**config.mk**
```make
export PLATFORM = asap7
export DESIGN_NAME = nibbler_control
export DESIGN_NICKNAME = d
export VERILOG_FILES = /design/src/rtl/nibbler_pkg.sv /design/src/rtl/nibbler_decode.sv /design/src/rtl/nibbler_control.sv
export SDC_FILE = /design/constraint.sdc
export NUM_CORES = 1
export LEC_CHECK = 0
export ABC_CLOCK_PERIOD_IN_PS = 680
export BUFFER_PORTS_ARGS = -buffer_cell BUFx2_ASAP7_75t_R
export CORE_ASPECT_RATIO = 0.7
export CORE_MARGIN = 3
export CORE_UTILIZATION = 30
export CORNER = WC
export DETAILED_ROUTE_END_ITERATION = 10
export GPL_TIMING_DRIVEN = 1
export REMOVE_ABC_BUFFERS = 1
export SLEW_MARGIN = 20
export SYNTH_ARGS = -nofsm -noshare
export SYNTH_HDL_FRONTEND = slang
export SYNTH_SLANG_ARGS = --single-unit
```
**constraint.sdc**
```tcl
# times in ps, capacitances in fF
create_clock -name clock -period 680 [get_ports clock]
set_clock_uncertainty 10 [all_clocks]
set_input_delay 170 -clock clock [delete_from_list [all_inputs] [get_ports clock]]
set_output_delay 170 -clock clock [all_outputs]
set_load 5 [all_outputs]
```
**src/rtl/nibbler_pkg.sv**
```systemverilog
// Shared definitions for the Nibbler control unit: opcodes, ALU select codes,
// B-source codes, FSM state encodings and the decoded control payload.
package nibbler_pkg;

    localparam int unsigned OP_W    = 4;
    localparam int unsigned SEL_W   = 3;
    localparam int unsigned BSRC_W  = 2;
    localparam int unsigned STATE_W = 2;

    // Opcodes (IR[7:4])
    localparam logic [OP_W-1:0] OP_JC    = 4'h0;
    localparam logic [OP_W-1:0] OP_JNC   = 4'h1;
    localparam logic [OP_W-1:0] OP_CMPI  = 4'h2;
    localparam logic [OP_W-1:0] OP_CMPM  = 4'h3;
    localparam logic [OP_W-1:0] OP_LIT   = 4'h4;
    localparam logic [OP_W-1:0] OP_IN    = 4'h5;
    localparam logic [OP_W-1:0] OP_LD    = 4'h6;
    localparam logic [OP_W-1:0] OP_ST    = 4'h7;
    localparam logic [OP_W-1:0] OP_JZ    = 4'h8;
    localparam logic [OP_W-1:0] OP_JNZ   = 4'h9;
    localparam logic [OP_W-1:0] OP_ADDI  = 4'hA;
    localparam logic [OP_W-1:0] OP_ADDM  = 4'hB;
    localparam logic [OP_W-1:0] OP_JMP   = 4'hC;
    localparam logic [OP_W-1:0] OP_OUT   = 4'hD;
    localparam logic [OP_W-1:0] OP_NANDI = 4'hE;
    localparam logic [OP_W-1:0] OP_NANDM = 4'hF;

    // ALU select codes
    localparam logic [SEL_W-1:0] ALU_PASSA = 3'd0;
    localparam logic [SEL_W-1:0] ALU_CMP   = 3'd1;
    localparam logic [SEL_W-1:0] ALU_PASSB = 3'd2;
    localparam logic [SEL_W-1:0] ALU_ADD   = 3'd3;
    localparam logic [SEL_W-1:0] ALU_NAND  = 3'd4;

    // B-operand mux codes
    localparam logic [BSRC_W-1:0] BSRC_OPERAND = 2'd0;
    localparam logic [BSRC_W-1:0] BSRC_RAM     = 2'd1;
    localparam logic [BSRC_W-1:0] BSRC_PORT    = 2'd2;

    // FSM states
    localparam logic [STATE_W-1:0] ST_FETCH = 2'd0;
    localparam logic [STATE_W-1:0] ST_ADDR  = 2'd1;
    localparam logic [STATE_W-1:0] ST_EXEC  = 2'd2;

    // Control payload driven towards the ALU / register file
    typedef struct packed {
        logic [SEL_W-1:0]  alu_sel;
        logic [BSRC_W-1:0] b_src;
        logic              load_acc;
        logic              load_flags;
        logic              ram_we;
        logic              out_load;
    } ctrl_t;

    // Opcodes that carry an addr_lo second byte
    function automatic logic op_is_two_byte(input logic [OP_W-1:0] op);
        case (op)
            OP_JC, OP_JNC, OP_CMPM, OP_LD, OP_ST,
            OP_JZ, OP_JNZ, OP_ADDM, OP_JMP, OP_NANDM: op_is_two_byte = 1'b1;
            default:                                  op_is_two_byte = 1'b0;
        endcase
    endfunction

endpackage

```
**src/rtl/nibbler_decode.sv**
```systemverilog
// Combinational (state, opcode) -> control decode for the Nibbler.
// Strobes are only produced in EXEC; instruction-length and jump class are
// reported for any state so the sequencer can use them while fetching.
module nibbler_decode
    import nibbler_pkg::*;
(
    input  logic [STATE_W-1:0] state_i,
    input  logic [OP_W-1:0]    opcode_i,
    output ctrl_t              ctrl_c,
    output logic               is_two_byte_c,
    output logic               is_jump_c
);

    // Moore decode of the control strobes plus instruction class
    always_comb begin
        ctrl_c        = '0;
        is_two_byte_c = op_is_two_byte(opcode_i);
        is_jump_c     = 1'b0;

        case (opcode_i)
            OP_JC, OP_JNC, OP_JZ, OP_JNZ, OP_JMP: is_jump_c = 1'b1;
            default:                              is_jump_c = 1'b0;
        endcase

        if (state_i == ST_EXEC) begin
            case (opcode_i)
                OP_CMPI: begin
                    ctrl_c.alu_sel    = ALU_CMP;
                    ctrl_c.b_src      = BSRC_OPERAND;
                    ctrl_c.load_flags = 1'b1;
                end
                OP_CMPM: begin
                    ctrl_c.alu_sel    = ALU_CMP;
                    ctrl_c.b_src      = BSRC_RAM;
                    ctrl_c.load_flags = 1'b1;
                end
                OP_LIT: begin
                    ctrl_c.alu_sel  = ALU_PASSB;
                    ctrl_c.b_src    = BSRC_OPERAND;
                    ctrl_c.load_acc = 1'b1;
                end
                OP_IN: begin
                    ctrl_c.alu_sel  = ALU_PASSB;
                    ctrl_c.b_src    = BSRC_PORT;
                    ctrl_c.load_acc = 1'b1;
                end
                OP_LD: begin
                    ctrl_c.alu_sel  = ALU_PASSB;
                    ctrl_c.b_src    = BSRC_RAM;
                    ctrl_c.load_acc = 1'b1;
                end
                OP_ST: begin
                    ctrl_c.ram_we = 1'b1;
                end
                OP_ADDI, OP_ADDM: begin
                    ctrl_c.alu_sel    = ALU_ADD;
                    ctrl_c.b_src      = (opcode_i == OP_ADDM) ? BSRC_RAM : BSRC_OPERAND;
                    ctrl_c.load_acc   = 1'b1;
                    ctrl_c.load_flags = 1'b1;
                end
                OP_NANDI, OP_NANDM: begin
                    ctrl_c.alu_sel    = ALU_NAND;
                    ctrl_c.b_src      = (opcode_i == OP_NANDM) ? BSRC_RAM : BSRC_OPERAND;
                    ctrl_c.load_acc   = 1'b1;
                    ctrl_c.load_flags = 1'b1;
                end
                OP_OUT: begin
                    ctrl_c.out_load = 1'b1;
                end
                default: begin
                    ctrl_c = '0;
                end
            endcase
        end
    end

endmodule

```
**src/rtl/nibbler_control.sv**
```systemverilog
// Nibbler fetch/decode/sequencing control unit. Holds PC, IR, addr_lo and the
// FETCH/ADDR/EXEC state machine; drives ALU select, B source and strobes.
// Optional build macro NIBBLER_STEP_EN adds a 'step' input gating FETCH.
module nibbler_control
    import nibbler_pkg::*;
#(
    parameter int unsigned     PC_W     = 12,
    parameter logic [PC_W-1:0] RESET_PC = '0
) (
    input  logic               clock,
    input  logic               reset,
`ifdef NIBBLER_STEP_EN
    input  logic               step,
`endif
    input  logic [7:0]         prog_byte,
    input  logic               c_flag,
    input  logic               z_flag,
    output logic [PC_W-1:0]    pc,
    output logic [STATE_W-1:0] state,
    output logic [3:0]         operand,
    output logic [SEL_W-1:0]   alu_sel,
    output logic [BSRC_W-1:0]  b_src,
    output logic [11:0]        ram_addr,
    output logic               load_acc,
    output logic               load_flags,
    output logic               ram_we,
    output logic               out_load
);

    logic [PC_W-1:0]    pc_q, pc_d;
    logic [7:0]         ir_q, ir_d;
    logic [7:0]         addr_lo_q, addr_lo_d;
    logic [STATE_W-1:0] state_q, state_d;

    logic [STATE_W-1:0] dec_state_c;
    logic [OP_W-1:0]    dec_op_c;
    ctrl_t              ctrl_c;
    logic               is_two_byte_c;
    logic               is_jump_c;
    logic               jump_taken_c;
    logic               advance_c;

`ifdef NIBBLER_STEP_EN
    assign advance_c = step;
`else
    assign advance_c = 1'b1;
`endif

    // While fetching, classify the incoming byte; otherwise decode the held IR.
    // Reset forces the decoder to an idle state so no strobe leaks out.
    assign dec_op_c    = (state_q == ST_FETCH) ? prog_byte[7:4] : ir_q[7:4];
    assign dec_state_c = reset ? ST_FETCH : state_q;

    nibbler_decode u_decode (
        .state_i       (dec_state_c),
        .opcode_i      (dec_op_c),
        .ctrl_c        (ctrl_c),
        .is_two_byte_c (is_two_byte_c),
        .is_jump_c     (is_jump_c)
    );

    // Resolve the branch condition from the registered flags
    always_comb begin
        jump_taken_c = 1'b0;
        case (ir_q[7:4])
            OP_JC:   jump_taken_c = c_flag;
            OP_JNC:  jump_taken_c = !c_flag;
            OP_JZ:   jump_taken_c = z_flag;
            OP_JNZ:  jump_taken_c = !z_flag;
            OP_JMP:  jump_taken_c = 1'b1;
            default: jump_taken_c = 1'b0;
        endcase
    end

    // Next-state logic for the sequencer, PC, IR and addr_lo
    always_comb begin
        state_d   = state_q;
        pc_d      = pc_q;
        ir_d      = ir_q;
        addr_lo_d = addr_lo_q;

        case (state_q)
            ST_FETCH: begin
                if (advance_c) begin
                    ir_d    = prog_byte;
                    pc_d    = pc_q + PC_W'(1);
                    state_d = is_two_byte_c ? ST_ADDR : ST_EXEC;
                end
            end
            ST_ADDR: begin
                addr_lo_d = prog_byte;
                pc_d      = pc_q + PC_W'(1);
                state_d   = ST_EXEC;
            end
            ST_EXEC: begin
                if (is_jump_c && jump_taken_c) begin
                    pc_d = PC_W'({ir_q[3:0], addr_lo_q});
                end
                state_d = ST_FETCH;
            end
            default: begin
                state_d = ST_FETCH;
            end
        endcase
    end

    // State register with synchronous reset
    always_ff @(posedge clock) begin
        if (reset) begin
            pc_q      <= RESET_PC;
            ir_q      <= 8'h00;
            addr_lo_q <= 8'h00;
            state_q   <= ST_FETCH;
        end else begin
            pc_q      <= pc_d;
            ir_q      <= ir_d;
            addr_lo_q <= addr_lo_d;
            state_q   <= state_d;
        end
    end

    assign pc         = pc_q;
    assign state      = state_q;
    assign operand    = ir_q[3:0];
    assign ram_addr   = {ir_q[3:0], addr_lo_q};
    assign alu_sel    = ctrl_c.alu_sel;
    assign b_src      = ctrl_c.b_src;
    assign load_acc   = ctrl_c.load_acc;
    assign load_flags = ctrl_c.load_flags;
    assign ram_we     = ctrl_c.ram_we;
    assign out_load   = ctrl_c.out_load;

endmodule

```
**asap7_excerpts/config.mk**
```make
# Excerpt of asap7/config.mk
# A value set with ?= is a default, which the design's own settings replace.
export DONT_USE_CELLS          = *x1p*_ASAP7* *xp*_ASAP7*
export DONT_USE_CELLS          += SDF* ICG*
export MIN_ROUTING_LAYER       ?= M2
export MIN_CLK_ROUTING_LAYER   ?= M4
export MAX_ROUTING_LAYER       ?= M7
```
**asap7_excerpts/tech.lef**
```lef
# Excerpt of asap7/lef/asap7_tech_1x_201209.lef
LAYER M2
  TYPE ROUTING ;
  DIRECTION HORIZONTAL ;
  WIDTH 0.018 ;
  PITCH 0.045 0.036 ;
END M2
LAYER M3
  TYPE ROUTING ;
  DIRECTION VERTICAL ;
  PITCH 0.036 ;
  WIDTH 0.018 ;
END M3
LAYER M4
  TYPE ROUTING ;
  DIRECTION HORIZONTAL ;
  PITCH 0.048 ;
  WIDTH 0.024 ;
END M4
LAYER M5
  TYPE ROUTING ;
  DIRECTION VERTICAL ;
  PITCH 0.048 ;
  WIDTH 0.024 ;
END M5
LAYER M6
  TYPE ROUTING ;
  DIRECTION HORIZONTAL ;
  PITCH 0.064 ;
  WIDTH 0.032 ;
END M6
LAYER M7
  TYPE ROUTING ;
  DIRECTION VERTICAL ;
  PITCH 0.064 ;
  WIDTH 0.032 ;
  TYPE ROUTING ;
  DIRECTION VERTICAL ;
END M7
# Excerpt of asap7/lef/asap7sc7p5t_28_R_1x_220121a.lef
SITE asap7sc7p5t
  CLASS CORE ;
  SIZE 0.054 BY 0.270 ;
END asap7sc7p5t
```
**asap7_excerpts/setRC.tcl**
```tcl
# Excerpt of asap7/setRC.tcl
# Resistance in kohm and capacitance in fF, per um of wire. Final timing uses extracted values instead.
set_layer_rc -layer M2 -resistance 4.62311E-02 -capacitance 1.84542E-01
set_layer_rc -layer M3 -resistance 3.63251E-02 -capacitance 1.53955E-01
set_layer_rc -layer M4 -resistance 2.03083E-02 -capacitance 1.89434E-01
set_layer_rc -layer M5 -resistance 1.93005E-02 -capacitance 1.71593E-01
set_layer_rc -layer M6 -resistance 1.18619E-02 -capacitance 1.76146E-01
set_layer_rc -layer M7 -resistance 1.25311E-02 -capacitance 1.47030E-01
set_wire_rc -signal -resistance 3.23151E-02 -capacitance 1.73323E-01
set_wire_rc -clock -resistance 5.13971E-02 -capacitance 1.44549E-01
```
**asap7_excerpts/cells.lib**
```liberty
/* Excerpt of the cell library that the flow read, with its values unchanged. Cells: for some kinds
   of gate, the type with the most instances after synthesis (run 1). Some cells of the worst setup
   path after layout (run 1) are included. Some of that path's arcs have their delay table, with
   only the index points near the path's slews and loads. Where several tables fit an arc's edges,
   the slowest sets its delay; tables that set no delay on this path are left out. Units and nominal
   conditions, the same in each file, are given once. Everything else is left out. */
/* asap7/lib/NLDM/asap7sc7p5t_AO_RVT_SS_nldm_211120.lib.gz */
library (asap7sc7p5t_AO_RVT_SS_nldm_211120) {
  delay_model : table_lookup;
  capacitive_load_unit (1,ff);
  leakage_power_unit : "1pW";
  time_unit : "1ps";
  voltage_unit : "1V";
  input_threshold_pct_fall : 50;
  input_threshold_pct_rise : 50;
  nom_temperature : 100;
  nom_voltage : 0.63;
  output_threshold_pct_fall : 50;
  output_threshold_pct_rise : 50;
  slew_lower_threshold_pct_fall : 10;
  slew_lower_threshold_pct_rise : 10;
  slew_upper_threshold_pct_fall : 90;
  slew_upper_threshold_pct_rise : 90;
  operating_conditions (PVT_0P63V_100C) {
    process : 1;
    temperature : 100;
    voltage : 0.63;
  }
  lu_table_template (delay_template_7x7_x1) {
    variable_1 : input_net_transition;
    variable_2 : total_output_net_capacitance;
  }
  cell (AO21x1_ASAP7_75t_R) {
    area : 0.08748;
    pin (Y) {
      direction : output;
      function : "(A1 * A2) + (B)";
      timing () {
        related_pin : "B";
        timing_sense : positive_unate;
        timing_type : combinational;
        when : "(!A1 * A2)";
        cell_rise (delay_template_7x7_x1) {
          index_1 ("20, 40");
          index_2 ("2.88, 5.76, 11.52");
          values ( \
            "39.3891, 57.9067, 94.7838", \
            "45.143, 63.7159, 100.612" \
          );
        }
      }
    }
    pin (A1) {
      direction : input;
      capacitance : 0.514506;
    }
    pin (A2) {
      direction : input;
      capacitance : 0.528252;
    }
    pin (B) {
      direction : input;
      capacitance : 0.529141;
    }
  }
}
/* asap7/lib/NLDM/asap7sc7p5t_INVBUF_RVT_SS_nldm_220122.lib.gz */
library (asap7sc7p5t_INVBUF_RVT_SS_nldm_211120) {
  lu_table_template (delay_template_7x7_x1) {
    variable_1 : input_net_transition;
    variable_2 : total_output_net_capacitance;
  }
  cell (BUFx2_ASAP7_75t_R) {
    area : 0.0729;
    leakage_power () {
      value : 1885.9;
    }
    pin (Y) {
      direction : output;
      function : "A";
      timing () {
        related_pin : "A";
        timing_sense : positive_unate;
        timing_type : combinational;
        cell_rise (delay_template_7x7_x1) {
          index_1 ("10, 20");
          index_2 ("1.44, 2.88, 5.76");
          values ( \
            "26.3042, 31.6256, 41.1868", \
            "29.897, 35.1704, 44.8399" \
          );
        }
      }
    }
    pin (A) {
      direction : input;
      capacitance : 0.5065;
    }
  }
  cell (BUFx6f_ASAP7_75t_R) {
    area : 0.1458;
    pin (Y) {
      direction : output;
      function : "A";
      timing () {
        related_pin : "A";
        timing_sense : positive_unate;
        timing_type : combinational;
        cell_rise (delay_template_7x7_x1) {
          index_1 ("20, 40, 80");
          index_2 ("23.04, 46.08, 92.16");
          values ( \
            "49.2132, 74.2049, 123.891", \
            "55.8653, 80.8319, 130.511", \
            "65.4894, 90.5078, 140.126" \
          );
        }
      }
    }
    pin (A) {
      direction : input;
      capacitance : 1.11924;
    }
  }
  cell (INVx1_ASAP7_75t_R) {
    area : 0.04374;
    leakage_power () {
      value : 707.158;
    }
    pin (Y) {
      direction : output;
      function : "!A";
    }
    pin (A) {
      direction : input;
      capacitance : 0.578766;
    }
  }
}
/* asap7/lib/NLDM/asap7sc7p5t_OA_RVT_SS_nldm_211120.lib.gz */
library (asap7sc7p5t_OA_RVT_SS_nldm_211120) {
  cell (OA211x2_ASAP7_75t_R) {
    area : 0.11664;
    leakage_power () {
      value : 2244.72;
    }
    pin (Y) {
      direction : output;
      function : "(A1 * B * C) + (A2 * B * C)";
    }
    pin (A1) {
      direction : input;
      capacitance : 0.452518;
    }
    pin (A2) {
      direction : input;
      capacitance : 0.481403;
    }
    pin (B) {
      direction : input;
      capacitance : 0.364942;
    }
    pin (C) {
      direction : input;
      capacitance : 0.375156;
    }
  }
}
/* asap7/lib/NLDM/asap7sc7p5t_SEQ_RVT_SS_nldm_220123.lib */
library (asap7sc7p5t_SEQ_RVT_SS_nldm_220123) {
  lu_table_template (delay_template_7x7) {
    variable_1 : input_net_transition;
    variable_2 : total_output_net_capacitance;
  }
  cell (DFFHQNx1_ASAP7_75t_R) {
    area : 0.2916;
    leakage_power () {
      value : 3148.24;
    }
    pin (QN) {
      direction : output;
      function : "IQN";
    }
    pin (CLK) {
      direction : input;
      capacitance : 0.446638;
    }
    pin (D) {
      direction : input;
      capacitance : 0.524726;
    }
    ff (IQN,IQNN) {
      clocked_on : "CLK";
      next_state : "!D";
    }
  }
  cell (DFFHQNx2_ASAP7_75t_R) {
    area : 0.30618;
    pin (QN) {
      direction : output;
      function : "IQN";
      timing () {
        related_pin : "CLK";
        timing_sense : non_unate;
        timing_type : rising_edge;
        cell_rise (delay_template_7x7) {
          index_1 ("20, 40, 80");
          index_2 ("2.88, 5.76, 11.52");
          values ( \
            "93.0629, 107.081, 129.742", \
            "99.8561, 113.881, 136.535", \
            "110.293, 124.314, 146.972" \
          );
        }
      }
    }
    pin (CLK) {
      direction : input;
      capacitance : 0.44817;
    }
    pin (D) {
      direction : input;
      capacitance : 0.52508;
    }
    ff (IQN,IQNN) {
      clocked_on : "CLK";
      next_state : "!D";
    }
  }
}
/* asap7/lib/NLDM/asap7sc7p5t_SIMPLE_RVT_SS_nldm_211120.lib.gz */
library (asap7sc7p5t_SIMPLE_RVT_SS_nldm_211120) {
  lu_table_template (delay_template_7x7_x1) {
    variable_1 : input_net_transition;
    variable_2 : total_output_net_capacitance;
  }
  cell (AND3x1_ASAP7_75t_R) {
    area : 0.08748;
    pin (Y) {
      direction : output;
      function : "(A * B * C)";
      timing () {
        related_pin : "C";
        timing_sense : positive_unate;
        timing_type : combinational;
        cell_rise (delay_template_7x7_x1) {
          index_1 ("40, 80");
          index_2 ("0.72, 1.44");
          values ( \
            "41.2338, 47.1267", \
            "47.3412, 53.3992" \
          );
        }
      }
    }
    pin (A) {
      direction : input;
      capacitance : 0.548668;
    }
    pin (B) {
      direction : input;
      capacitance : 0.511133;
    }
    pin (C) {
      direction : input;
      capacitance : 0.510343;
    }
  }
  cell (AND4x1_ASAP7_75t_R) {
    area : 0.10206;
    pin (Y) {
      direction : output;
      function : "(A * B * C * D)";
      timing () {
        related_pin : "D";
        timing_sense : positive_unate;
        timing_type : combinational;
        cell_rise (delay_template_7x7_x1) {
          index_1 ("80, 160, 320");
          index_2 ("1.44, 2.88");
          values ( \
            "61.8948, 73.0476", \
            "70.4757, 81.997", \
            "83.6439, 95.6035" \
          );
        }
      }
    }
    pin (A) {
      direction : input;
      capacitance : 0.553061;
    }
    pin (B) {
      direction : input;
      capacitance : 0.510941;
    }
    pin (C) {
      direction : input;
      capacitance : 0.507309;
    }
    pin (D) {
      direction : input;
      capacitance : 0.526481;
    }
  }
  cell (NAND2x1_ASAP7_75t_R) {
    area : 0.08748;
    leakage_power () {
      value : 1019.9;
    }
    pin (Y) {
      direction : output;
      function : "(!A) + (!B)";
    }
    pin (A) {
      direction : input;
      capacitance : 0.924899;
    }
    pin (B) {
      direction : input;
      capacitance : 0.924444;
    }
  }
}
```
# ---- Use of the excerpt's cells after synthesis (run 1)
# cell_type n area_um2
set synth_cells_by_type {}
lappend synth_cells_by_type {BUFx2 36 2.624}
lappend synth_cells_by_type {INVx1 32 1.400}
lappend synth_cells_by_type {DFFHQNx1 30 8.748}
lappend synth_cells_by_type {OA211x2 20 2.333}
lappend synth_cells_by_type {NAND2x1 19 1.662}
lappend synth_cells_by_type {AO21x1 12 1.050}
lappend synth_cells_by_type {AND4x1 10 1.021}
lappend synth_cells_by_type {AND3x1 9 0.787}
lappend synth_cells_by_type {BUFx6f 3 0.437}
lappend synth_cells_by_type {{types not in the excerpt (19)} 82 9.885}
lappend synth_cells_by_type {{all cells} 253 29.947}

# ---- Cell delays on the worst setup path of the routed design (run 1)
# Extracted parasitics: loads include the wires, and delays are computed at the effective capacitance, not at the whole load.
dict set report layout_launch {
  path_kind {reg-to-output}
  launch_clock_arrival_ps 76.8
}
# cell_type arc edges wire_delay_in_ps input_transition_ps load_cap_fF cell_delay_ps out_arrival_ps
set layout_arcs {}
lappend layout_arcs {DFFHQNx2 CLK->QN rise->rise 0.0 29.9 3.17 97.8 174.5}
lappend layout_arcs {BUFx6f A->Y rise->rise 0.2 46.9 27.96 58.8 233.5}
lappend layout_arcs {AND4x1 D->Y rise->rise 9.8 83.7 1.72 64.5 307.8}
lappend layout_arcs {AO21x1 B->Y rise->rise 0.1 38.0 3.15 46.1 354.0}
lappend layout_arcs {AND3x1 C->Y rise->rise 0.5 53.8 1.27 47.8 402.3}
lappend layout_arcs {AND2x2 B->Y rise->rise 0.2 28.5 0.80 33.0 435.4}
lappend layout_arcs {BUFx2 A->Y rise->rise 0.1 14.4 5.56 41.7 477.3}
dict set report layout_capture {
  arrival_ps 478.0
  required_ps 500.0
  slack_ps 22.0
}

==> results of run 1 <==
[per-layer routing]
layer | up-vias | track usage [%] | wire length [microns]
M1 | 904 | - | -
M5 | 0 | 0.834 | 29
M7 | - | 0 | 0
M6 | 0 | 0 | 0
M3 | 112 | 5.59 | 312
M2 | 1219 | 7.94 | 316
M4 | 32 | 2.98 | 117
[state kept, by name, indices dropped and copies added, names as in the netlist]
register   count
state          2
pc            12
addr_lo_q      8
ir_q           8
[power by group]
part           total [mW]  internal (mW)  switching (mW)
clock network      0.0310         0.0166          0.0144
registers          0.0753         0.0641          0.0112
logic               0.143         0.0533          0.0893
[cell type report]
class,instances,area (sq um)
Clock buffer,8,0.860
Tap cell,60,1.75
Inverter,32,1.40
Sequential cell,30,8.76
Multi-Input combinational cell,152,16.7
Fill cell,507,62.6
Timing Repair Buffer,56,4.16
[cell usage after synthesis]
cell type | number | area share (%)
AND2x2 | 10 | 2.9
AND3x1 | 9 | 2.6
AND4x1 | 10 | 3.4
AO211x2 | 1 | 0.78
AO21x1 | 12 | 3.5
AO221x1 | 1 | 0.49
AO31x2 | 1 | 0.78
AO32x1 | 2 | 0.78
AOI211x1 | 4 | 2.3
AOI21x1 | 6 | 2.3
AOI22x1 | 1 | 0.49
BUFx2 | 36 | 8.8
BUFx6f | 3 | 1.5
DFFHQNx1 | 30 | 29
INVx1 | 32 | 4.7
NAND2x1 | 19 | 5.6
NAND2x2 | 1 | 0.49
NAND3x1 | 1 | 0.54
NOR2x1 | 7 | 2.0
OA211x2 | 20 | 7.8
OA21x2 | 11 | 3.7
OA31x2 | 6 | 4.4
OAI21x1 | 6 | 2.3
OR2x2 | 3 | 0.88
OR3x1 | 6 | 1.8
OR4x1 | 10 | 3.4
OR5x1 | 1 | 0.39
XNOR2x2 | 4 | 2.1
[worst max path at each step]
stage | from | endpoint | slack, ps | cells past startpoint
after floorplan | state[1] | b_src[0] | -91 | 5
after global placement | prog_byte[6] | b_src[0] | 50 | 7
after detailed placement | prog_byte[6] | b_src[0] | 47 | 7
after CTS | state[1] | b_src[1] | 14 | 6
after global routing | state[1] | b_src[0] | 6 | 6
final | state[1] | b_src[1] | 22 | 6
[cells by family (layout without fill, tap and decap cells)]
logic type,after synthesis,count (layout)
xor gates and xnor gates,4,4
and+or+nand+nor,77,77
AOI/OAI and AO/OA,71,71
DFF,30,30
buffers and inverters,71,96
[metrics by stage]
stage                     setup TNS, ps  setup WS [ps]
after floorplan                    -499          -91.5
after global placement                0           50.1
after detailed placement              0           47.2
after CTS                             0           14.4
after global routing                  0           5.76
final                                 0           22.0
[worst reg2reg max path, stage delays in order (launching register included)]
cell and delay (ps):
DFFHQNx2 107, BUFx6f 58, AND4x1 57, AO21x1 50, OR4x1 113, OR4x1 76, OA211x2 57
[what timing repair did]
action,in CTS,in global routing
gates resized for setup,0,1
endpoints found under the setup margin,0,2
setup buffers,0,0
endpoints found under the hold margin,0,0
==> impl_metrics.ini, run 1 <==
[final_layout]
antenna_cells = 0
area_growth_syn_to_layout_pct = 12.4
fin_cells = 338
final_util_pct = 35.0
drive_gt1_share_pct = 43.9
nNetsFinal = 289
final_cell_mix = BUFx2, INVx1, DFFHQNx1
finalInstanceArea_sq_um = 33.7
layout_commonest_cell = BUFx2

[floorplan]
dieArea_sq_um = 258
initial_utilization_pct = 31.1
fp-row-count = 30
die_y_microns = 14.4
die_w_microns = 17.9
pin_count = 51
core_area_sq_um = 96.2

[synth]
synth_fa_ha_area_share_pct = 0
synthesis.area_sq_um = 29.9
yosys_warnings = 1
yosys.area_share.simple_pct = 24.0
synth_compound_area_share_pct = 29.7
syn_avg_cell_area_sq_um = 0.118
synth_seq_cells = 30
synth_comb_area_leader = compound AO/OA/AOI/OAI gates
syn_inst = 253
synthXorXnorAreaFrac_pct = 2.14
ys_seq_area_share_pct = 29.2
synth_cell_types = 28

[place]
dpl.hpwl_microns = 604
numPortBuffers = 50
placed_cells = 330
gp_congestion = 0.518
dpl_cell_area_sq_um = 32.8

[timing]
min_period_ps = 658
clock.fmax_ghz = 1.52
worst_pin_slew_ps = 237
finalMaxSlewViolations = 0
finalSetupViolCount = 0
whs_ps = 83.5
finalCritPeriodShare_pct = 96.8
rsz0062_at_grt = no
slew_headroom_pct = 26.0
hold_violations = 0

[drt]
drtAntennaViolNets = 0
drc_errors = 0
drtIter0Drc = 44
wl_per_cell_microns = 2.29
routed_wirelength_microns = 775
vias = 2267
vias_per_cell = 6.71
drtPass1Iterations = 2

[setup_path]
crit_family = simple AND/OR/NAND/NOR gates
crit_path_max_fanout = 37
cp_data_arrival_time_ps = 478
crit_required_ps = 500
rr_worst_depth = 6
startpoint_type = flip-flop
endpoint_kind = output pin
r2r_start = state[1]
cpMaxStageDelayCell = DFFHQNx2
critPathKind = reg -> out
reg2reg_slack_ps = 149
r2r-end = pc[6]
critPathMaxStageDelay_ps = 98
worstPathCellList = BUFx6f > AND4x1 > AO21x1 > AND3x1 > AND2x2 > BUFx2
crit_buf_inv = 2

[job]
max_cap_violations = 0

[clock_tree]
htreeDepth = 2
cts_tree = built
cts_sinks = 30
cts-buffers-inserted = 5
hold_buffers = 0
clock_latency_ps = 77
clockBufferDepth = 2
clkSlewWorstSetupHoldPaths_ps = 30
clock_tree.root_cell = BUFx4

[grt]
overflow = 0
grt_pass1_vias = 2029
grt_pass1_wl_mm = 1.14
grt_max_degree = 38
grt_usage_pct = 3.51

[min_path]
hold_depth = 1
min_from = pc[4]
min_to = pc[4]
hold_class = reg -> reg

[pwr]
leakagePower_nw = 417
p_total_uw = 249
peakVddDrop_mv = 1.32
powerDensity_mw_per_mm2 = 7400

[outcome]
status = complete, no violations
Note: power is estimated with default switching activity, not from simulation.
==> run 2, diff against run 1 <==
==> constraint.sdc (replaced) <==
# times in ps, capacitances in fF
create_clock -name clock -period 680 [get_ports clock]
set_clock_uncertainty 10 [all_clocks]
set_input_delay 34 -clock clock [delete_from_list [all_inputs] [get_ports clock]]
set_output_delay 34 -clock clock [all_outputs]
set_load 5 [all_outputs]
==> impl_metrics.ini, run 2 (synthesis results as in run 1) <==
[outcome]
status = complete, no violations

[floorplan]
die_y_microns = 14.4
die_w_microns = 17.9
initial_utilization_pct = 31.1
fp-row-count = 30
pin_count = 51
dieArea_sq_um = 258
core_area_sq_um = 96.2

[setup_path]
rr_worst_depth = 5
reg2reg_slack_ps = 165
crit_path_max_fanout = 17
cpMaxStageDelayCell = DFFHQNx2
r2r_start = state[1]
endpoint_kind = output pin
crit_buf_inv = 2
critPathLaunch = state[1]
critPathMaxStageDelay_ps = 147
worstPathCellList = NAND2x2 > BUFx2 > NAND2x1 > OA21x2 > AND2x2 > OA21x2 > BUFx2
r2r-end = pc[2]
startpoint_type = flip-flop
crit_required_ps = 636
critPathKind = reg -> out
crit_family = flip-flops
cp_data_arrival_time_ps = 570

[clock_tree]
clkSlewWorstSetupHoldPaths_ps = 31
post-cts-setup-buffer-count = 0
htreeDepth = 2
clockBufferDepth = 2
clock_tree.root_cell = BUFx4
cts_tree = built
clock_latency_ps = 78
cts_sinks = 30
cts-buffers-inserted = 5

[final_layout]
final_util_pct = 35.3
final_cell_mix = BUFx2, INVx1, DFFHQNx1
layout_commonest_cell = BUFx2
drive_gt1_share_pct = 44.7
antenna_cells = 0
largest_register_ffs = 12
area_growth_syn_to_layout_pct = 13.3
nNetsFinal = 293

[min_path]
hold_depth = 2
min_to = addr_lo_q[7]
hold_class = in -> reg
min_from = prog_byte[7]

[grt]
overflow = 0
grt_usage_pct = 3.59
grt_max_degree = 28
grt_pass1_vias = 2055
grt_pass1_wl_mm = 1.16

[timing]
finalCritPeriodShare_pct = 90.3
finalSetupViolCount = 0
tns_ps = 0
slew_headroom_pct = 30.5
min_period_ps = 614
rsz0062_at_grt = no
clock.fmax_ghz = 1.63
hold_violations = 0
worst_pin_slew_ps = 222
finalMaxSlewViolations = 0

[place]
dpl.hpwl_microns = 615
numPortBuffers = 50
gp_congestion = 0.529

[drt]
vias_per_cell = 6.68
drtIter0Drc = 50
routed_wirelength_microns = 770
vias = 2283
drc_errors = 0
drtAntennaViolNets = 0
wl_per_cell_microns = 2.25
drtPass1Iterations = 2

[pwr]
powerDensity_mw_per_mm2 = 7350
peakVddDrop_mv = 1.54
leakagePower_nw = 419

[job]
max_cap_violations = 0
==> run 2: cell count changes in the layout (fill, tap and decap cells not counted) <==
cell,change
BUFx10,+1
BUFx4f,-2
BUFx2,+6
BUFx6f,-1
==> run 2: how the worst max path moves through the flow <==
stage | to | slack, ps | cells past startpoint
2_1_floorplan | pc[8] | -15 | 5
3_3_place_gp | load_acc | 163 | 7
3_5_place_dp | load_acc | 159 | 7
4_1_cts | load_acc | 66 | 7
5_1_grt | load_acc | 48 | 7
6_report | load_acc | 66 | 7
==> run 2: worst reg2reg max path, stage delays in order, from the launching register on <==
cell      delay [ps]
DFFHQNx2         147
NAND2x2           69
OR3x1             57
AND4x1           102
AND4x1            70
OA31x2            42
==> run 2: area by class of cell <==
cell class / instances / area [sq um]
inverters: 32 / 1.40
clock buffers: 8 / 0.904
flip-flops and latches: 30 / 8.76
well taps: 60 / 1.75
multi-input cells: 152 / 16.7
repair buffers: 60 / 4.37
fillers: 477 / 62.3
==> run 2: per-layer routing <==
| metal | wire length (microns) | track usage (%) | up-vias |
|---|---|---|---|
| M1 | - | - | 912 |
| M2 | 315 | 8.25 | 1201 |
| M3 | 289 | 5.45 | 138 |
| M4 | 135 | 3.02 | 32 |
| M5 | 30 | 1.07 | 0 |
| M6 | 0 | 0 | 0 |
| M7 | 0 | 0 | - |
==> run 2: through the flow <==
stage	total power, mW	cell area (sq um)	hold WS, ps	instances	setup WS, ps
floorplan	0.188	26.9	15.3	214	-15.3
global placement	0.220	32.6	71.6	328	163
detailed placement	0.219	32.6	72.0	328	159
CTS	0.252	33.9	4.26	342	66.3
global route	0.261	33.9	4.31	342	48.2
finish	0.249	33.9	6.61	342	66.1
==> run 2: where the power goes <==
| part | internal (mW) | total, mW | switching, mW |
|---|---|---|---|
| Sequential | 0.0641 | 0.0780 | 0.0138 |
| Combinational | 0.0524 | 0.139 | 0.0859 |
| Clock | 0.0183 | 0.0327 | 0.0143 |
| Total | 0.135 | 0.249 | 0.114 |
==> run 2: repair_timing <==
action | 4_1_cts | 5_1_grt
resized for setup | 0 | 0
hold endpoints to repair | 12 | 0
setup endpoints to repair | 0 | 0
hold buffers | 6 | 0
